The PDK used here is ASAP7 with modified .lib files: the timing, capacitance and power values were changed, while the .lef, .gds and wire RC files are unchanged. All results below are for the modified .lib, and differ from what the original PDK gives.

## config.mk

```make
export PLATFORM = asap7
export DESIGN_NAME = id_ex_stage
export DESIGN_NICKNAME = d
export VERILOG_FILES = /design/src/rtl/id_ex_stage.sv
export SDC_FILE = /design/constraint.sdc
export NUM_CORES = 1
export LEC_CHECK = 0
export BUFFER_PORTS_ARGS = -buffer_cell BUFx2_ASAP7_75t_R
export CAP_MARGIN = 30
export CORE_MARGIN = 1.2
export CORE_UTILIZATION = 50
export CORNER = TC
export DETAILED_ROUTE_END_ITERATION = 8
export PLACE_DENSITY = 0.82
export SETUP_SLACK_MARGIN = 2.0
export SLEW_MARGIN = 20
export SYNTH_ARGS = -nofsm -noshare
export SYNTH_HDL_FRONTEND = slang
export SYNTH_SLANG_ARGS = --single-unit
export TC_NLDM_LIB_FILES = /design/modified/asap7sc7p5t_AO_RVT_TT_nldm_211120.lib /design/modified/asap7sc7p5t_INVBUF_RVT_TT_nldm_220122.lib /design/modified/asap7sc7p5t_OA_RVT_TT_nldm_211120.lib /design/modified/asap7sc7p5t_SIMPLE_RVT_TT_nldm_211120.lib /design/modified/asap7sc7p5t_SEQ_RVT_TT_nldm_220123.lib
```

## constraint.sdc

```tcl
# times in ps, capacitances in fF
create_clock -name CLK -period 392 [get_ports CLK]
set_input_delay 58.8 -clock CLK [delete_from_list [all_inputs] [get_ports CLK]]
set_output_delay 58.8 -clock CLK [all_outputs]
set_load 3 [all_outputs]
```

## src/rtl/id_ex_stage.sv

```systemverilog
// ID/EX pipeline register with load-use hazard detection, hold, squash and a bubble counter.
// Optional write-back forwarding into the latched operands when WB_BYPASS_EN is defined.
module id_ex_stage #(
    parameter int DATA_W      = 32,
    parameter int CTRL_W      = 8,
    parameter int MEMREAD_BIT = 0
) (
    input  logic              CLK,
    input  logic              RST,
    input  logic              stall,
    input  logic              flush,
    input  logic              in_valid,
    input  logic [4:0]        id_rs,
    input  logic [4:0]        id_rt,
    input  logic [4:0]        id_rd,
    input  logic [DATA_W-1:0] id_rdata1,
    input  logic [DATA_W-1:0] id_rdata2,
    input  logic [31:0]       id_imm,
    input  logic [CTRL_W-1:0] id_ctrl,
    input  logic              wb_regWrite,
    input  logic [4:0]        wb_writeReg,
    input  logic [DATA_W-1:0] wb_writeData,
    output logic              ex_valid,
    output logic [4:0]        ex_rs,
    output logic [4:0]        ex_rt,
    output logic [4:0]        ex_rd,
    output logic [DATA_W-1:0] ex_rdata1,
    output logic [DATA_W-1:0] ex_rdata2,
    output logic [31:0]       ex_imm,
    output logic [CTRL_W-1:0] ex_ctrl,
    output logic              id_stall,
    output logic [15:0]       bubble_cnt
);

    logic              hazard;
    logic [15:0]       bubbleCnt;
    logic [DATA_W-1:0] loadData1;
    logic [DATA_W-1:0] loadData2;

    // A load in EX whose destination feeds either source of the decode slot; r0 is never a dependency.
    always_comb begin
        hazard = in_valid & ex_valid & ex_ctrl[MEMREAD_BIT] & (ex_rt != 5'd0)
               & ((ex_rt == id_rs) | (ex_rt == id_rt));
    end

    assign id_stall   = hazard | stall;
    assign bubble_cnt = bubbleCnt;

`ifdef WB_BYPASS_EN
    // Covers the register file returning stale data when it is written in the same cycle it is read.
    always_comb begin
        loadData1 = id_rdata1;
        loadData2 = id_rdata2;
        if (wb_regWrite && (wb_writeReg != 5'd0) && (wb_writeReg == id_rs)) begin
            loadData1 = wb_writeData;
        end
        if (wb_regWrite && (wb_writeReg != 5'd0) && (wb_writeReg == id_rt)) begin
            loadData2 = wb_writeData;
        end
    end
`else
    assign loadData1 = id_rdata1;
    assign loadData2 = id_rdata2;

    logic unusedWb;
    assign unusedWb = ^{wb_regWrite, wb_writeReg, wb_writeData};
`endif

    always_ff @(posedge CLK or posedge RST) begin
        if (RST) begin
            ex_valid  <= 1'b0;
            ex_rs     <= '0;
            ex_rt     <= '0;
            ex_rd     <= '0;
            ex_rdata1 <= '0;
            ex_rdata2 <= '0;
            ex_imm    <= '0;
            ex_ctrl   <= '0;
            bubbleCnt <= '0;
        end else if (flush) begin
            ex_valid  <= 1'b0;
            ex_rs     <= '0;
            ex_rt     <= '0;
            ex_rd     <= '0;
            ex_rdata1 <= '0;
            ex_rdata2 <= '0;
            ex_imm    <= '0;
            ex_ctrl   <= '0;
        end else if (stall) begin
            ex_valid  <= ex_valid;
            ex_rs     <= ex_rs;
            ex_rt     <= ex_rt;
            ex_rd     <= ex_rd;
            ex_rdata1 <= ex_rdata1;
            ex_rdata2 <= ex_rdata2;
            ex_imm    <= ex_imm;
            ex_ctrl   <= ex_ctrl;
        end else if (hazard) begin
            ex_valid  <= 1'b0;
            ex_rs     <= '0;
            ex_rt     <= '0;
            ex_rd     <= '0;
            ex_rdata1 <= '0;
            ex_rdata2 <= '0;
            ex_imm    <= '0;
            ex_ctrl   <= '0;
            if (bubbleCnt != 16'hFFFF) begin
                bubbleCnt <= bubbleCnt + 16'd1;
            end
        end else begin
            ex_valid  <= in_valid;
            ex_rs     <= id_rs;
            ex_rt     <= id_rt;
            ex_rd     <= id_rd;
            ex_rdata1 <= loadData1;
            ex_rdata2 <= loadData2;
            ex_imm    <= id_imm;
            ex_ctrl   <= in_valid ? id_ctrl : '0;
        end
    end

endmodule

```

## asap7_excerpts/config.mk

```make
# Some lines of asap7/config.mk
# The design's config.mk overrides what is set with ?=.
export DONT_USE_CELLS          = *x1p*_ASAP7* *xp*_ASAP7*
export DONT_USE_CELLS          += SDF* ICG*
export MIN_ROUTING_LAYER       ?= M2
export MIN_CLK_ROUTING_LAYER   ?= M4
export MAX_ROUTING_LAYER       ?= M7
```

## asap7_excerpts/tech.lef

```lef
# Some lines of asap7/lef/asap7_tech_1x_201209.lef
LAYER M1
  TYPE ROUTING ;
  DIRECTION VERTICAL ;
  PITCH 0.036 ;
  WIDTH 0.018 ;
END M1
LAYER M2
  TYPE ROUTING ;
  DIRECTION HORIZONTAL ;
  WIDTH 0.018 ;
  PITCH 0.045 0.036 ;
END M2
LAYER M3
  TYPE ROUTING ;
  DIRECTION VERTICAL ;
  PITCH 0.036 ;
  WIDTH 0.018 ;
END M3
LAYER M4
  TYPE ROUTING ;
  DIRECTION HORIZONTAL ;
  PITCH 0.048 ;
  WIDTH 0.024 ;
END M4
LAYER M5
  TYPE ROUTING ;
  DIRECTION VERTICAL ;
  PITCH 0.048 ;
  WIDTH 0.024 ;
END M5
LAYER M6
  TYPE ROUTING ;
  DIRECTION HORIZONTAL ;
  PITCH 0.064 ;
  WIDTH 0.032 ;
END M6
LAYER M7
  TYPE ROUTING ;
  DIRECTION VERTICAL ;
  PITCH 0.064 ;
  WIDTH 0.032 ;
  TYPE ROUTING ;
  DIRECTION VERTICAL ;
END M7
# Some lines of asap7/lef/asap7sc7p5t_28_R_1x_220121a.lef
SITE asap7sc7p5t
  CLASS CORE ;
  SIZE 0.054 BY 0.270 ;
END asap7sc7p5t
```

## asap7_excerpts/setRC.tcl

```tcl
# Some lines of asap7/setRC.tcl
# Resistance in kohm and capacitance in fF, per um of wire. Final timing uses extracted values instead.
set_layer_rc -layer M2 -resistance 4.62311E-02 -capacitance 1.84542E-01
set_layer_rc -layer M3 -resistance 3.63251E-02 -capacitance 1.53955E-01
set_layer_rc -layer M4 -resistance 2.03083E-02 -capacitance 1.89434E-01
set_layer_rc -layer M5 -resistance 1.93005E-02 -capacitance 1.71593E-01
set_layer_rc -layer M6 -resistance 1.18619E-02 -capacitance 1.76146E-01
set_layer_rc -layer M7 -resistance 1.25311E-02 -capacitance 1.47030E-01
set_wire_rc -signal -resistance 3.23151E-02 -capacitance 1.73323E-01
set_wire_rc -clock -resistance 5.13971E-02 -capacitance 1.44549E-01
```

## asap7_excerpts/modified/cells.lib

```liberty
/* modified .lib (not the original values) */
/* Excerpt of the modified library that the flow read. Cells: for some kinds of gate, the type with
   the most total area after synthesis (run 1). Some cells of the worst setup path after synthesis
   (run 1) are included. Delay tables are given for some arcs of that path, cut to the rows and
   columns near its slews and loads. Where several tables fit an arc's edges, the slowest sets its
   delay; tables that set no delay on this path are left out. The other tables are samples, cut to
   their first index points. All files have the units and conditions of the first. Other cells,
   attributes and tables are omitted. */
/* /design/modified/asap7sc7p5t_AO_RVT_TT_nldm_211120.lib (modified) */
library (asap7sc7p5t_AO_RVT_TT_nldm_211120) {
  delay_model : table_lookup;
  capacitive_load_unit (1,ff);
  leakage_power_unit : "1pW";
  time_unit : "1ps";
  voltage_unit : "1V";
  nom_voltage : 0.7;
  lu_table_template (delay_template_7x7_x1) {
    variable_1 : input_net_transition;
    variable_2 : total_output_net_capacitance;
  }
  power_lut_template (power_template_7x7_x1) {
    variable_1 : input_transition_time;
    variable_2 : total_output_net_capacitance;
  }
  cell (AO21x2_ASAP7_75t_R) {
    area : 0.10206;
    pin (Y) {
      direction : output;
      function : "(A1 * A2) + (B)";
      max_capacitance : 92.16;
      timing () {
        related_pin : "A1";
        timing_sense : positive_unate;
        timing_type : combinational;
        cell_fall (delay_template_7x7_x1) {
          index_1 ("5, 10, 20");
          index_2 ("2.88, 5.76, 11.52");
          values ( \
            "33.3374, 40.2226, 52.3087", \
            "35.0017, 41.9023, 54.0056", \
            "38.9461, 45.8512, 57.9626" \
          );
        }
      }
    }
    pin (A1) {
      direction : input;
      capacitance : 0.478452;
    }
    pin (A2) {
      direction : input;
      capacitance : 0.491748;
    }
    pin (B) {
      direction : input;
      capacitance : 0.492304;
    }
  }
  cell (AO32x1_ASAP7_75t_R) {
    area : 0.11664;
    leakage_power () {
      value : 148.685;
    }
    pin (Y) {
      direction : output;
      function : "(A1 * A2 * A3) + (B1 * B2)";
      max_capacitance : 46.08;
      internal_power () {
        related_pin : "B2";
        when : "(!A1 * !A2 * !A3 * B1)";
        rise_power (power_template_7x7_x1) {
          index_1 ("5, 10");
          index_2 ("0.72, 1.44, 2.88");
          values ( \
            "0.144854, 0.150107, 0.15552", \
            "0.141295, 0.146488, 0.152037" \
          );
        }
      }
    }
    pin (A1) {
      direction : input;
      capacitance : 0.432063;
    }
    pin (A2) {
      direction : input;
      capacitance : 0.35851;
    }
    pin (A3) {
      direction : input;
      capacitance : 0.400181;
    }
    pin (B1) {
      direction : input;
      capacitance : 0.381024;
    }
    pin (B2) {
      direction : input;
      capacitance : 0.344974;
    }
  }
}
/* /design/modified/asap7sc7p5t_INVBUF_RVT_TT_nldm_220122.lib (modified) */
library (asap7sc7p5t_INVBUF_RVT_TT_nldm_211120) {
  lu_table_template (delay_template_7x7_x1) {
    variable_1 : input_net_transition;
    variable_2 : total_output_net_capacitance;
  }
  power_lut_template (power_template_7x7_x1) {
    variable_1 : input_transition_time;
    variable_2 : total_output_net_capacitance;
  }
  cell (BUFx2_ASAP7_75t_R) {
    area : 0.0729;
    leakage_power () {
      value : 226.467;
    }
    pin (Y) {
      direction : output;
      function : "A";
      max_capacitance : 92.16;
      timing () {
        related_pin : "A";
        timing_sense : positive_unate;
        timing_type : combinational;
        cell_fall (delay_template_7x7_x1) {
          index_1 ("20, 40");
          index_2 ("1.44, 2.88, 5.76");
          values ( \
            "21.2125, 23.869, 28.4938", \
            "26.9415, 29.7452, 34.4481" \
          );
        }
      }
      internal_power () {
        related_pin : "A";
        rise_power (power_template_7x7_x1) {
          index_1 ("5, 10");
          index_2 ("1.44, 2.88, 5.76");
          values ( \
            "0.225931, 0.236735, 0.246492", \
            "0.221192, 0.2311, 0.242148" \
          );
        }
      }
    }
    pin (A) {
      direction : input;
      capacitance : 0.518251;
    }
  }
  cell (INVx1_ASAP7_75t_R) {
    area : 0.04374;
    leakage_power () {
      value : 116.642;
    }
    pin (Y) {
      direction : output;
      function : "!A";
      max_capacitance : 46.08;
      timing () {
        related_pin : "A";
        timing_sense : negative_unate;
        timing_type : combinational;
        cell_rise (delay_template_7x7_x1) {
          index_1 ("5, 10, 20");
          index_2 ("0.72, 1.44");
          values ( \
            "6.21643, 8.85712", \
            "7.82942, 10.4543", \
            "10.4339, 13.7417" \
          );
        }
      }
    }
    pin (A) {
      direction : input;
      capacitance : 0.43395;
    }
  }
}
/* /design/modified/asap7sc7p5t_OA_RVT_TT_nldm_211120.lib (modified) */
library (asap7sc7p5t_OA_RVT_TT_nldm_211120) {
  lu_table_template (delay_template_7x7_x1) {
    variable_1 : input_net_transition;
    variable_2 : total_output_net_capacitance;
  }
  cell (OA21x2_ASAP7_75t_R) {
    area : 0.10206;
    leakage_power () {
      value : 350.309;
    }
    pin (Y) {
      direction : output;
      function : "(A1 * B) + (A2 * B)";
      max_capacitance : 92.16;
      timing () {
        related_pin : "A1";
        timing_sense : positive_unate;
        timing_type : combinational;
        cell_rise (delay_template_7x7_x1) {
          index_1 ("5, 10");
          index_2 ("1.44, 2.88, 5.76");
          values ( \
            "28.6075, 33.6093, 42.2907", \
            "30.6702, 35.6686, 44.3393" \
          );
        }
      }
    }
    pin (A1) {
      direction : input;
      capacitance : 0.4382;
    }
    pin (A2) {
      direction : input;
      capacitance : 0.462064;
    }
    pin (B) {
      direction : input;
      capacitance : 0.452397;
    }
  }
}
/* /design/modified/asap7sc7p5t_SIMPLE_RVT_TT_nldm_211120.lib (modified) */
library (asap7sc7p5t_SIMPLE_RVT_TT_nldm_211120) {
  lu_table_template (delay_template_7x7_x1) {
    variable_1 : input_net_transition;
    variable_2 : total_output_net_capacitance;
  }
  cell (AND4x1_ASAP7_75t_R) {
    area : 0.10206;
    leakage_power () {
      value : 136.349;
    }
    pin (Y) {
      direction : output;
      function : "(A * B * C * D)";
      max_capacitance : 46.08;
      timing () {
        related_pin : "A";
        timing_sense : positive_unate;
        timing_type : combinational;
        cell_rise (delay_template_7x7_x1) {
          index_1 ("5, 10, 20");
          index_2 ("0.72, 1.44, 2.88");
          values ( \
            "21.3971, 24.7486, 30.42", \
            "22.3142, 25.6943, 31.3239", \
            "24.4373, 27.7852, 33.4373" \
          );
        }
      }
    }
    pin (A) {
      direction : input;
      capacitance : 0.398395;
    }
    pin (B) {
      direction : input;
      capacitance : 0.370189;
    }
    pin (C) {
      direction : input;
      capacitance : 0.368034;
    }
    pin (D) {
      direction : input;
      capacitance : 0.380412;
    }
  }
  cell (NAND2x1_ASAP7_75t_R) {
    area : 0.08748;
    leakage_power () {
      value : 207.105;
    }
    pin (Y) {
      direction : output;
      function : "(!A) + (!B)";
      max_capacitance : 46.08;
      timing () {
        related_pin : "B";
        timing_sense : negative_unate;
        timing_type : combinational;
        cell_rise (delay_template_7x7_x1) {
          index_1 ("5, 10, 20");
          index_2 ("2.88, 5.76");
          values ( \
            "15.6097, 25.9425", \
            "17.1381, 27.533", \
            "20.3864, 30.7354" \
          );
        }
      }
    }
    pin (A) {
      direction : input;
      capacitance : 0.81195;
    }
    pin (B) {
      direction : input;
      capacitance : 0.812071;
    }
  }
  cell (NOR2x1_ASAP7_75t_R) {
    area : 0.08748;
    leakage_power () {
      value : 100.937;
    }
    pin (Y) {
      direction : output;
      function : "(!A * !B)";
      max_capacitance : 46.08;
      timing () {
        related_pin : "A";
        timing_sense : negative_unate;
        timing_type : combinational;
        cell_rise (delay_template_7x7_x1) {
          index_1 ("5, 10");
          index_2 ("0.72, 1.44, 2.88");
          values ( \
            "8.07165, 10.5117, 15.3186", \
            "9.37932, 11.8386, 16.6705" \
          );
        }
      }
    }
    pin (A) {
      direction : input;
      capacitance : 0.761034;
    }
    pin (B) {
      direction : input;
      capacitance : 0.773057;
    }
  }
  cell (OR5x1_ASAP7_75t_R) {
    area : 0.11664;
    leakage_power () {
      value : 172.85;
    }
    pin (Y) {
      direction : output;
      function : "(A) + (B) + (C) + (D) + (E)";
      max_capacitance : 46.08;
      timing () {
        related_pin : "E";
        timing_sense : positive_unate;
        timing_type : combinational;
        cell_fall (delay_template_7x7_x1) {
          index_1 ("10, 20");
          index_2 ("1.44, 2.88, 5.76");
          values ( \
            "42.8828, 49.003, 58.9664", \
            "44.4704, 50.5855, 60.5473" \
          );
        }
      }
    }
    pin (A) {
      direction : input;
      capacitance : 0.366829;
    }
    pin (B) {
      direction : input;
      capacitance : 0.333464;
    }
    pin (C) {
      direction : input;
      capacitance : 0.332284;
    }
    pin (D) {
      direction : input;
      capacitance : 0.332732;
    }
    pin (E) {
      direction : input;
      capacitance : 0.35922;
    }
  }
  cell (TIEHIx1_ASAP7_75t_R) {
    area : 0.04374;
    leakage_power () {
      value : 1.49938;
    }
    pin (H) {
      direction : output;
      function : "1";
    }
  }
  cell (XNOR2x1_ASAP7_75t_R) {
    area : 0.17496;
    leakage_power () {
      value : 290.435;
    }
    pin (Y) {
      direction : output;
      function : "(A * B) + (!A * !B)";
      max_capacitance : 46.08;
    }
    pin (A) {
      direction : input;
      capacitance : 1.24604;
    }
    pin (B) {
      direction : input;
      capacitance : 1.24341;
    }
  }
  cell (XNOR2x2_ASAP7_75t_R) {
    area : 0.16038;
    pin (Y) {
      direction : output;
      function : "(A * B) + (!A * !B)";
      max_capacitance : 92.16;
      timing () {
        related_pin : "A";
        timing_sense : negative_unate;
        timing_type : combinational;
        when : "!B";
        cell_fall (delay_template_7x7_x1) {
          index_1 ("10, 20, 40");
          index_2 ("1.44, 2.88");
          values ( \
            "48.8977, 53.9085", \
            "53.1841, 58.1738", \
            "59.6164, 64.6127" \
          );
        }
      }
    }
    pin (A) {
      direction : input;
      capacitance : 0.797577;
    }
    pin (B) {
      direction : input;
      capacitance : 0.771085;
    }
  }
}
/* /design/modified/asap7sc7p5t_SEQ_RVT_TT_nldm_220123.lib (modified) */
library (asap7sc7p5t_SEQ_RVT_TT_nldm_220123) {
  lu_table_template (delay_template_7x7) {
    variable_1 : input_net_transition;
    variable_2 : total_output_net_capacitance;
  }
  power_lut_template (passive_power_template_7x1) {
    variable_1 : input_transition_time;
  }
  cell (DFFASRHQNx1_ASAP7_75t_R) {
    area : 0.37908;
    leakage_power () {
      value : 620.393;
    }
    pin (QN) {
      direction : output;
      function : "IQN";
      max_capacitance : 46.08;
      timing () {
        related_pin : "CLK";
        timing_sense : non_unate;
        timing_type : rising_edge;
        cell_rise (delay_template_7x7) {
          index_1 ("5, 10");
          index_2 ("1.44, 2.88, 5.76");
          values ( \
            "55.3431, 63.7016, 77.5265", \
            "57.0317, 65.3958, 79.2216" \
          );
        }
      }
    }
    pin (CLK) {
      direction : input;
      capacitance : 0.439754;
      internal_power () {
        when : "(!D * !RESETN * !SETN * !QN)";
        rise_power (passive_power_template_7x1) {
          index_1 ("5, 10, 20");
          values ( \
            "0.315077, 0.311647, 0.305889" \
          );
        }
      }
    }
    pin (D) {
      direction : input;
      capacitance : 0.533595;
    }
    pin (RESETN) {
      direction : input;
      capacitance : 0.7028;
    }
    pin (SETN) {
      direction : input;
      capacitance : 1.02548;
    }
    ff (IQN,IQNN) {
      clear : "!SETN";
      clocked_on : "CLK";
      next_state : "!D";
      preset : "!RESETN";
    }
  }
}
```

The following results are with the modified .lib, not the original.
**Word level (Yosys, flattened, before mapping)**

Index checks and enable logic that the tools add are counted.

- Add/subtract/negate cells: 1
- Equality and inequality tests: 4
- Multiplexer cells: 25
- Bitwise logic cells: 8
- Reductions and logical operators: 2

Operator list:

| cell | number |
|---|---|
| $mux W32 | 9 |
| $mux W5 | 9 |
| $mux W8 | 4 |
| $add A16 B1 Y16 const B | 1 |
| $ne A16 B16 Y1 const B | 1 |
| $eq A5 B5 Y1 | 2 |
| $reduce_bool A5 Y1 | 1 |
| $and A1 B1 Y1 | 4 |
| $reduce_and A4 Y1 | 1 |
| $mux W1 | 3 |
| $ne A2 B1 Y1 const B | 1 |
| $not A1 Y1 | 2 |
| $or A1 B1 Y1 | 2 |

- Flip-flop bits (word level): 136
- Output and inout port bits: 137

**Longest topological paths before layout**

Gate-level depths: netlist (run 1).

- Depth after elaboration: 7
- Mapped depth: 7

**Worst setup path after synthesis (run 1)**

Ideal clock, no wire load.

- Path type: register to output
- Start point: register ex_rt[1]
- End point: output port id_stall
- Arrival: 242.2 ps
- Slack: 91.0 ps
- Cell stages (with the launch flop): 6
- Buffers on the path: 1
- Cells stage by stage: DFFASRHQNx1 XNOR2x2 OR5x1 AO21x2 BUFx2 NAND2x1

- Word-level cells in the longest chain between the ends: 4
- Elaborated cells between the ends (all ways): 7
- Classes of those cells: eq/ne (2); bitwise (4); reduce/logical (1)

Ends and longest elaborated chain:

| what | line | text |
|---|---|---|
| start: declaration | 25 | `output logic [4:0] ex_rt,` |
| start signal: assignment | 92 | `ex_rt <= ex_rt;` |
| start signal: assignment | 113 | `ex_rt <= id_rt;` |
| $eq A5 B5 Y1 / $reduce_bool A5 Y1 (equally long branches) | 43, 42 |  |
| $or A1 B1 Y1 / $and A1 B1 Y1 (equally long branches) | 43, 42 |  |
| $and A1 B1 Y1 (*) | 43 | `& ((ex_rt == id_rs) \| (ex_rt == id_rt));` |
| $or A1 B1 Y1 (*) | 46 | `assign id_stall = hazard \| stall;` |
| end: declaration | 31 | `output logic id_stall,` |

Every way passes the cells marked *; elsewhere a longest branch is shown, timed or not.

**Final worst setup path (run 1)**

- Start point: register ex_rt[4]
- End point: output port id_stall

Same word-level chain as after synthesis.

**The excerpt's cells in the synthesized netlist (run 1)**

Instances and area:

| cell type | number | area of all instances (µm²) |
|---|---|---|
| DFFASRHQNx1 | 136 | 51.555 |
| AO32x1 | 112 | 13.064 |
| BUFx2 | 144 | 10.498 |
| INVx1 | 140 | 6.124 |
| XNOR2x1 | 12 | 2.100 |
| XNOR2x2 | 12 | 1.925 |
| OR5x1 | 8 | 0.933 |
| AND4x1 | 8 | 0.816 |
| NAND2x1 | 3 | 0.262 |
| NOR2x1 | 3 | 0.262 |
| AO21x2 | 1 | 0.102 |
| OA21x2 | 1 | 0.102 |
| TIEHIx1 | 1 | 0.044 |
| other types (9) | 43 | 4.082 |
| total | 624 | 91.869 |

**Worst setup path after synthesis (run 1), arc by arc**

Ideal clock, no wire load.

- Path type: register to output
- Launch clock arrival: 0.0 ps

Arcs:

| cell type | timing arc | edge in and out | slew at the input (ps) | output load (fF) | arc delay (ps) | output arrival (ps) |
|---|---|---|---|---|---|---|
| DFFASRHQNx1 | CLK -> QN | rise -> rise | 0.0 | 2.33 | 58.8 | 58.8 |
| XNOR2x2 | A -> Y | rise -> fall | 33.7 | 0.36 | 53.8 | 112.7 |
| OR5x1 | E -> Y | fall -> fall | 11.9 | 1.73 | 44.4 | 157.1 |
| AO21x2 | A1 -> Y | fall -> fall | 19.8 | 3.24 | 39.7 | 196.8 |
| BUFx2 | A -> Y | fall -> fall | 20.8 | 3.99 | 25.9 | 222.7 |
| NAND2x1 | B -> Y | fall -> rise | 16.1 | 3.00 | 19.5 | 242.2 |

- Arrival: 242.2 ps
- Required time: 333.2 ps
- Slack: 91.0 ps

The following results are with the modified .lib, not the original.
==> results of run 1 <==
==> power by group through the flow <==
stage | logic [uW] | clock network, uW | registers [uW]
finish | 147 | 454 | 347
global route | 155 | 471 | 347
CTS | 147 | 458 | 347
detailed placement | 147 | 0 | 353
global placement | 146 | 0 | 353
floorplan | 110 | 0 | 353
==> worst reg2reg max path: stages, from the launching register on <==
cell and delay (ps):
DFFASRHQNx1 66, XNOR2x2 57, OR5x1 46, AO21x2 40, BUFx3 46, AO32x1 78
==> kinds of logic after synthesis <==
kind of cell	share of synthesized area [%]
buffers and inverters	19.0
flip-flops	56.1
AO/OA/AOI/OAI	15.3
AND/OR/NAND/NOR	5.14
XOR/XNOR	4.38
other	0.0476
==> per-stage QoR <==
step	hold WS (ps)	instances	utilization [%]	setup WS, ps	power [uW]
6_report	11.6	1004	64.4	20.3	948
5_1_grt	7.31	1004	64.4	7.67	973
3_3_place_gp	56.2	972	61.1	62.8	499
3_5_place_dp	57.0	972	61.1	63.4	500
4_1_cts	8.92	1003	64.4	17.8	952
2_1_floorplan	51.6	759	-	21.5	463
==> state kept, by name, summed over array words and instances, names as in the netlist <==
signal	cells
ex_rdata2	32
ex_valid	1
ex_rt	5
bubble_cnt	16
ex_ctrl	8
ex_rs	5
ex_imm	32
ex_rd	5
ex_rdata1	32
==> final cells by class <==
cell class                 count  area (um2)  share of cell area [%]
clock buffer                  19        4.01                    3.49
clock inverter                12        1.84                    1.60
inverter                     140        6.15                    5.35
multi-input combinational    194        22.8                    19.8
sequential                   136        51.6                    44.8
tap                           98        2.86                    2.48
tie                          136        5.95                    5.17
timing repair buffer         269        19.8                    17.3
==> worst max-delay path by stage <==
stage                     slack [ps]     start            end  cells past startpoint
final                             20  ex_rt[4]       id_stall                      5
after global routing               8  ex_rt[1]       id_stall                      5
after CTS                         18  ex_rt[4]       id_stall                      5
after detailed placement          63  id_rs[2]     ex_imm[22]                      6
after global placement            63  id_rs[2]     ex_imm[25]                      6
after floorplan                   21       RST  bubble_cnt[0]                      1
==> per-layer routing <==
layer	GRT usage, %	share of wire [%]
M7	0	0
M6	0	0
M5	4.56	7.9
M4	6.71	16
M3	18.4	45
M2	20.0	30
==> repair_timing <==
action / CTS / global route
hold buffers: 0 / 1
gates resized for setup: 0 / 0
setup endpoints to repair: 0 / 0
hold endpoints to repair: 0 / 2
==> placed cells by master, fill, tap and decap left out <==
cell            n
AND3x1          1
AND4x1          8
AND5x1          2
AO21x1          9
AO21x2          1
AO32x1        112
BUFx10         16
BUFx16f         2
BUFx2         261
BUFx3           6
BUFx4           1
BUFx6f          2
CKINVDCx5p33    4
DFFASRHQNx1   136
INVx1         142
INVx3           2
INVx4           4
NAND2x1         3
NOR2x1          3
NOR3x1          1
OA21x2          1
OR2x2           2
OR3x1          10
OR4x1           9
OR5x1           8
TIEHIx1       136
XNOR2x1        12
XNOR2x2        12
==> flow_metrics.py, run 1 <==
metrics = {
    "pwr": {
        "p_sw_uw": 241,
        "clockPowerShare_pct": 47.9,
        "combPwrFrac_pct": 15.6,
        "ir_drop_uv": 3760,
        "pwr-share-seq_pct": 36.6,
        "internal-power_uw": 707,
        "power.density_nw_per_um2": 8240,
        "p_leak_uw": 0.135,
        "swShare_pct": 25.4,
    },
    "clocking": {
        "clk_pin_slew_worst_paths_ps": 15,
        "clockRootBuffer": "BUFx4",
        "cts_setup_buffers": 0,
        "cts_num_sinks": 136,
        "htree_levels": 4,
        "worstSkewPairLatency_ps": 71,
        "cts_max_path_buffers": 2,
        "cts_buffers": 17,
        "cts_tree": "built",
    },
    "die": {
        "ios": 299,
        "coreArea_um2": 179,
        "initial_utilization_pct": 51.4,
        "die_y_um": 16.0,
        "die-width_um": 16.0,
        "placementRows": 49,
        "dieArea_um2": 255,
    },
    "sta": {
        "tns_ps": 0,
        "fin_crit_sh_pct": 94.8,
        "skew_ps": 4.05,
        "finalSetupViolations": 0,
        "fmax_ghz": 2.69,
        "grt_setup_unrepaired": "false",
        "worstMarginPinSlew_ps": 145,
        "layout_min_cycle_time_ps": 372,
        "finalHoldViolations": 0,
        "slew_violations": 0,
        "maxSlewHeadroom_pct": 54.6,
    },
    "drt": {
        "wl_per_cell_um": 2.09,
        "drt-total-wl_um": 2100,
        "route.detailed.drc": 0,
        "wl_m2_um": 635,
        "dr.pass1.iters": 4,
        "vias": 6696,
        "drt_iter0_markers": 208,
        "m3_length_um": 955,
        "via_per_inst": 6.67,
        "wl_m4_um": 342,
        "detail-route-antenna-nets": 0,
    },
    "setup_path": {
        "critPathMaxStageDelay_ps": 66,
        "r2r_start": "ex_rt[4]",
        "r2r_cells": 5,
        "regToRegSetupSlack_ps": 51,
        "crit_slowest_cell": "DFFASRHQNx1",
        "critPathMaxFanout": 4,
        "crit_chain": "XNOR2x2 -> OR5x1 -> AO21x2 -> NAND2x1 -> BUFx2",
        "cp.arrival_ps": 313,
        "worstPathRequired_ps": 333,
        "cp_top_family": "flip-flops",
        "crit_buf_inv": 1,
        "critical_path_class": "flop to output port",
        "reg2reg_to": "ex_imm[1]",
        "end_kind": "output port",
        "start_kind": "flop",
    },
    "min_path": {
        "min_path_cells": 2,
        "min_delay_worst_endpoint": "ex_rdata1[21]",
        "hp-class": "input port to flop",
        "hp-start": "id_rdata1[21]",
    },
    "logic_synthesis": {
        "postSynth.asyncResetShare_pct": 100,
        "yosysSeqAreaShare_pct": 56.1,
        "synth.top_cells.by_count": "144 x BUFx2, 140 x INVx1, 136 x DFFASRHQNx1",
        "synth.cell_area_um2": 91.9,
        "synth_top_cell_area_share_pct": 56.1,
        "synth_most_common_cell": "BUFx2",
        "ys_ff_latch": 136,
        "postSynthAreaPerCell_um2": 0.147,
        "ys_warn_count": 1,
        "syn_inst": 624,
        "synthFlopType": "DFFASRHQNx1",
        "synth_cell_types": 22,
        "synth.area.top_cells": "DFFASRHQNx1 56%, AO32x1 14%, BUFx2 11%",
        "synth_top_area_cell": "DFFASRHQNx1",
    },
    "placement": {
        "gp_congestion": 0.568,
        "numPortBuffers": 260,
        "dpl_cell_area_um2": 109,
        "dp_hpwl_um": 1540,
    },
    "grt": {
        "grtUsageTotal_pct": 9.96,
        "grt_first_pass_wirelength_um": 3180,
        "gr-total-overflow": 0,
        "grt_max_degree": 71,
        "grt_pass1_vias": 6387,
    },
    "final_layout": {
        "drive_above_1_share_pct": 34.7,
        "postLayoutCellArea_um2": 115,
        "fill_cells": 986,
        "n_antenna_cell": 0,
        "synthToLayoutAreaGrowth_pct": 25.2,
        "nets": 1056,
    },
    "status": {
        "status": "finished clean",
    },
    "run": {
        "drv_cap": 0,
    },
}
(Power assumes the default switching activity.)
==> inputs of run 2 (changes only) <==
--- a/config.mk
+++ b/config.mk
@@ -11,6 +11,7 @@
 export CORE_UTILIZATION = 50
 export CORNER = TC
 export DETAILED_ROUTE_END_ITERATION = 8
+export MAX_ROUTING_LAYER = M5
 export PLACE_DENSITY = 0.82
 export SETUP_SLACK_MARGIN = 2.0
 export SLEW_MARGIN = 20
The following results are with the modified .lib, not the original.
==> flow_metrics.py, run 2 (synthesized netlist as in run 1, its figures left out) <==
metrics = {
    "drt": {
        "m3_length_um": 959,
        "detail-route-antenna-nets": 0,
        "route.detailed.drc": 0,
        "dr.pass1.iters": 4,
        "wl_per_cell_um": 2.10,
        "drt-total-wl_um": 2110,
        "vias": 6683,
        "via_per_inst": 6.64,
        "routed.top_layer": "M5",
        "wl_m4_um": 330,
        "drt_iter0_markers": 262,
        "wl_m2_um": 650,
    },
    "sta": {
        "skew_ps": 4.34,
        "maxSlewHeadroom_pct": 50.1,
        "tns_ps": 0,
        "grt_setup_unrepaired": "false",
        "slew_violations": 0,
        "fin_crit_sh_pct": 95.1,
        "worstMarginPinSlew_ps": 160,
        "finalHoldViolations": 0,
        "whs_ps": 11.4,
        "finalSetupViolations": 0,
        "layout_min_cycle_time_ps": 373,
        "fmax_ghz": 2.68,
    },
    "die": {
        "ios": 299,
        "coreArea_um2": 179,
        "die_y_um": 16.0,
        "die-width_um": 16.0,
        "placementRows": 49,
        "initial_utilization_pct": 51.4,
        "dieArea_um2": 255,
    },
    "status": {
        "status": "finished clean",
    },
    "final_layout": {
        "drive_above_1_share_pct": 35.1,
        "nets": 1057,
        "final_cell_mix": "261 x BUFx2, 139 x INVx1, 136 x DFFASRHQNx1, 136 x TIEHIx1, 112 x AO32x1",
        "final_common_cell": "BUFx2",
        "layoutNonFillerInstCount": 1006,
        "synthToLayoutAreaGrowth_pct": 26.0,
        "fill_cells": 949,
        "reg_top3": "ex_imm x32, ex_rdata1 x32, ex_rdata2 x32",
        "n_antenna_cell": 0,
    },
    "grt": {
        "grt_max_degree": 71,
        "grtUsageTotal_pct": 13.0,
        "grt_pass1_vias": 6217,
        "gr-total-overflow": 0,
        "grt_first_pass_wirelength_um": 3180,
    },
    "setup_path": {
        "critical_path_class": "flop to output port",
        "crit_cells": 5,
        "crit_buf_inv": 1,
        "cp.arrival_ps": 314,
        "critPathMaxFanout": 4,
        "worstPathRequired_ps": 333,
        "cp-startpoint": "ex_rt[2]",
        "crit_end": "id_stall",
        "crit_slowest_cell": "DFFASRHQNx1",
        "critPathMaxStageDelay_ps": 67,
        "cp_top_family": "flip-flops",
        "start_kind": "flop",
        "reg2reg_to": "ex_imm[9]",
        "end_kind": "output port",
        "regToRegSetupSlack_ps": 36,
        "r2r_start": "ex_rt[2]",
        "crit_chain": "XNOR2x2 -> OR5x1 -> AO21x2 -> NAND2x1 -> BUFx2",
        "r2r_cells": 6,
    },
    "clocking": {
        "cts_num_sinks": 136,
        "cts_max_path_buffers": 2,
        "cts_buffers": 17,
        "htree_levels": 4,
        "clk_pin_slew_worst_paths_ps": 14,
        "cts-resized-gates": 0,
        "worstSkewPairLatency_ps": 72,
        "clockRootBuffer": "BUFx4",
        "cts_tree": "built",
    },
    "placement": {
        "placed_cells": 972,
        "gp_congestion": 0.594,
        "numPortBuffers": 260,
        "dp_hpwl_um": 1530,
    },
    "pwr": {
        "p_leak_uw": 0.137,
        "power.density_nw_per_um2": 8490,
        "power.total_uw": 983,
        "ir_drop_uv": 3790,
    },
    "min_path": {
        "hp-class": "input port to flop",
    },
    "run": {
        "drv_cap": 0,
    },
}
-- run 2: cell count changes in the layout (fill, tap and decap cells not counted) --
| cell | change |
|---|---|
| INVx1 | -3 |
| BUFx16f | +1 |
| BUFx3 | +1 |
| CKINVDCx5p33 | -1 |
| CKINVDCx6p67 | +1 |
| CKINVDCx8 | +1 |
| INVx2 | +1 |
| INVx3 | +1 |
-- run 2: area by class of cell --
type                    instances  area, um2  share of cell area, %
clock buffers                  20       4.33                   3.74
clock inverters                12       2.19                   1.89
inverters                     140       6.15                   5.31
multi-input cells             194       22.8                   19.7
flip-flops and latches        136       51.6                   44.5
well taps                      98       2.86                   2.47
tie cells                     136       5.95                   5.14
repair buffers                270       19.9                   17.2
-- run 2: metrics by stage --
step           area, um2  setup slack [ps]  utilization [%]
2_1_floorplan       97.8              21.5                -
3_3_place_gp         109              56.2             61.1
3_5_place_dp         109              56.5             61.1
4_1_cts              116              7.44             64.7
5_1_grt              116              7.09             64.8
6_report             116              19.1             64.8
-- run 2: worst min-delay path by stage --
stage,cells after the start,startpoint,endpoint
after floorplan,1,bubble_cnt[15],bubble_cnt[15]
after global placement,1,bubble_cnt[15],bubble_cnt[15]
after detailed placement,1,bubble_cnt[15],bubble_cnt[15]
after CTS,2,RST,ex_imm[23]
after global routing,2,id_imm[26],ex_imm[26]
final,2,id_imm[13],ex_imm[13]
-- run 2: where the power goes --
part           total, uW  internal [uW]  switching, uW
logic                148           72.7           74.8
registers            347            341           5.34
clock network        489            320            169
-- run 2: routing by layer --
| metal | global-route usage [%] | vias up |
|---|---|---|
| M7 | - | - |
| M6 | - | 0 |
| M5 | 4.73 | 0 |
| M4 | 6.52 | 160 |
| M3 | 18.1 | 594 |
| M2 | 20.4 | 3526 |
| M1 | - | 2403 |
-- run 2: timing repair --
item,in CTS,in global routing
endpoints found under the hold margin,0,1
hold buffers,0,1
setup buffers,0,1
endpoints found under the setup margin,0,1
==> inputs of run 3 (changes only) <==
--- a/config.mk
+++ b/config.mk
@@ -5,14 +5,15 @@
 export SDC_FILE = /design/constraint.sdc
 export NUM_CORES = 1
 export LEC_CHECK = 0
+export ABC_AREA = 1
 export BUFFER_PORTS_ARGS = -buffer_cell BUFx2_ASAP7_75t_R
 export CAP_MARGIN = 30
 export CORE_MARGIN = 1.2
-export CORE_UTILIZATION = 50
+export CORE_UTILIZATION = 52
 export CORNER = TC
 export DETAILED_ROUTE_END_ITERATION = 8
 export MAX_ROUTING_LAYER = M5
-export PLACE_DENSITY = 0.82
+export PLACE_DENSITY = 0.83
 export SETUP_SLACK_MARGIN = 2.0
 export SLEW_MARGIN = 20
 export SYNTH_ARGS = -nofsm -noshare
The following results are with the modified .lib, not the original.
==> flow_metrics.py, run 3 <==
metrics = {
    "run": {
        "drv_cap": 0,
    },
    "drt": {
        "vias": 7690,
        "wl_per_cell_um": 1.96,
        "m3_length_um": 1030,
        "via_per_inst": 6.38,
        "drt_iter0_markers": 126,
        "route.detailed.drc": 0,
        "drt-total-wl_um": 2360,
        "wl_m2_um": 874,
        "detail-route-antenna-nets": 0,
        "dr.pass1.iters": 3,
        "wl_m4_um": 303,
    },
    "logic_synthesis": {
        "synth_cell_types": 26,
        "ys_warn_count": 1,
        "syn_inst": 707,
        "postSynth.asyncResetShare_pct": 100,
        "synth.cell_area_um2": 107,
        "synthFlopType": "DFFASRHQNx1",
        "synth_most_common_cell": "INVx1",
        "synth_top_area_cell": "DFFASRHQNx1",
        "ys_ff_latch": 136,
        "postSynthAreaPerCell_um2": 0.152,
        "synth.top_cells.by_count": "137 x INVx1, 136 x DFFASRHQNx1, 128 x NAND2x1",
        "yosysSeqAreaShare_pct": 48.1,
        "synth_top_cell_area_share_pct": 48.1,
        "synth.area.top_cells": "DFFASRHQNx1 48%, OAI22x1 15%, NAND2x1 10%",
    },
    "final_layout": {
        "reg_top3": "ex_imm x32, ex_rdata1 x32, ex_rdata2 x32",
        "nets": 1252,
        "postLayoutCellArea_um2": 137,
        "drive_above_1_share_pct": 32.7,
        "fill_cells": 1027,
        "synthToLayoutAreaGrowth_pct": 27.6,
        "n_antenna_cell": 0,
        "final_common_cell": "BUFx2",
        "final_cell_mix": "260 x BUFx2, 136 x INVx1, 136 x DFFASRHQNx1, 136 x TIEHIx1, 128 x NAND2x1",
        "layoutNonFillerInstCount": 1206,
    },
    "die": {
        "dieArea_um2": 281,
        "die_y_um": 16.8,
        "ios": 299,
        "placementRows": 52,
        "coreArea_um2": 201,
        "die-width_um": 16.8,
        "initial_utilization_pct": 53.3,
    },
    "min_path": {
        "hp-class": "input port to flop",
    },
    "setup_path": {
        "cp.arrival_ps": 283,
        "r2r_start": "ex_rt[2]",
        "start_kind": "flop",
        "reg2reg_to": "ex_imm[29]",
        "critical_path_class": "flop to output port",
        "end_kind": "output port",
        "worstPathRequired_ps": 333,
        "r2r_cells": 8,
        "crit_end": "id_stall",
        "regToRegSetupSlack_ps": 55,
        "critPathMaxFanout": 7,
        "cp-startpoint": "ex_rt[2]",
    },
    "grt": {
        "grt_first_pass_wirelength_um": 3650,
        "grt_max_degree": 95,
        "gr-total-overflow": 0,
        "grtUsageTotal_pct": 13.1,
        "grt_pass1_vias": 7035,
    },
    "sta": {
        "fmax_ghz": 2.92,
        "fin_crit_sh_pct": 87.2,
        "skew_ps": 4.30,
        "whs_ps": 4.23,
        "maxSlewHeadroom_pct": 34.5,
        "layout_min_cycle_time_ps": 342,
        "worstMarginPinSlew_ps": 210,
        "finalSetupViolations": 0,
        "grt_setup_unrepaired": "false",
        "slew_violations": 0,
        "tns_ps": 0,
        "finalHoldViolations": 0,
    },
    "clocking": {
        "cts_setup_buffers": 0,
        "clk_pin_slew_worst_paths_ps": 13,
        "cts-resized-gates": 0,
        "htree_levels": 4,
        "cts_tree": "built",
        "cts_hold_buf": 0,
        "clockRootBuffer": "BUFx4",
        "worstSkewPairLatency_ps": 71,
        "cts_buffers": 17,
        "cts_max_path_buffers": 2,
        "cts_num_sinks": 136,
    },
    "placement": {
        "numPortBuffers": 260,
        "dpl_cell_area_um2": 131,
        "gp_congestion": 0.581,
        "placed_cells": 1175,
        "dp_hpwl_um": 1700,
    },
    "status": {
        "status": "finished clean",
    },
    "pwr": {
        "power.density_nw_per_um2": 7250,
        "ir_drop_uv": 2910,
        "p_leak_uw": 0.181,
    },
}
-- run 3: worst min-delay path by stage --
stage,startpoint,slack [ps],cells after the start,to
detailed placement,ex_rdata1[28],58,1,ex_rdata1[28]
CTS,id_ctrl[2],2,3,ex_ctrl[2]
floorplan,ex_imm[0],56,1,ex_imm[0]
finish,id_ctrl[2],4,3,ex_ctrl[2]
global placement,ex_imm[24],58,1,ex_imm[24]
global route,id_ctrl[2],0.03,3,ex_ctrl[2]
-- run 3: layout make-up --
type | instances | area, um2 | share of cell area [%]
timing repair buffer | 270 | 20.2 | 14.8
tie | 136 | 5.95 | 4.35
inverter | 154 | 7.16 | 5.24
clock inverter | 11 | 1.36 | 0.992
clock buffer | 20 | 4.33 | 3.17
multi-input combinational | 375 | 43.1 | 31.5
sequential | 136 | 51.6 | 37.7
tap | 104 | 3.03 | 2.22
-- run 3: cell families (layout without fill, tap and decap cells) --
kind of cell    after synthesis  count (layout)  share of synthesized area [%]
other cells                   1             136                         0.0408
flops                       136             136                           48.1
xor+xnor                      7               7                           1.05
compound gates              139             139                           18.1
buf+inv                     195             455                           11.6
simple gates                229             229                           21.1
-- run 3: power breakdown --
| part | internal [uW] | leakage (uW) | switching (uW) |
|---|---|---|---|
| combinational | 71.2 | 0.123 | 91.2 |
| sequential | 340 | 0.0445 | 13.0 |
| clock | 314 | 0.0133 | 162 |
| total | 725 | 0.181 | 266 |
-- run 3: critical path: stages (launching register included) --
cell and delay (ps):
DFFASRHQNx1 77, AND2x2 27, NOR2x1 9, NAND2x1 9, NOR3x1 13, NOR2x2 15, NOR2x2 16, INVx2 12
NAND2x1 10, BUFx2 21
-- run 3: per-stage QoR --
step | total power [uW] | setup slack (ps) | util (%)
floorplan | 454 | 21.5 | -
global placement | 520 | 110 | 65.2
detailed placement | 521 | 106 | 65.2
CTS | 996 | 47.3 | 68.0
global route | 1020 | 35.6 | 68.0
finish | 991 | 50.1 | 68.0
-- run 3: routing by layer --
layer	vias to the layer above	track usage (%)	part of all wire, %
M7	-	-	0
M1	2843	-	-
M4	146	4.42	13
M6	0	-	0
M2	4119	23.9	37
M3	582	17.4	44
M5	0	4.63	6.4
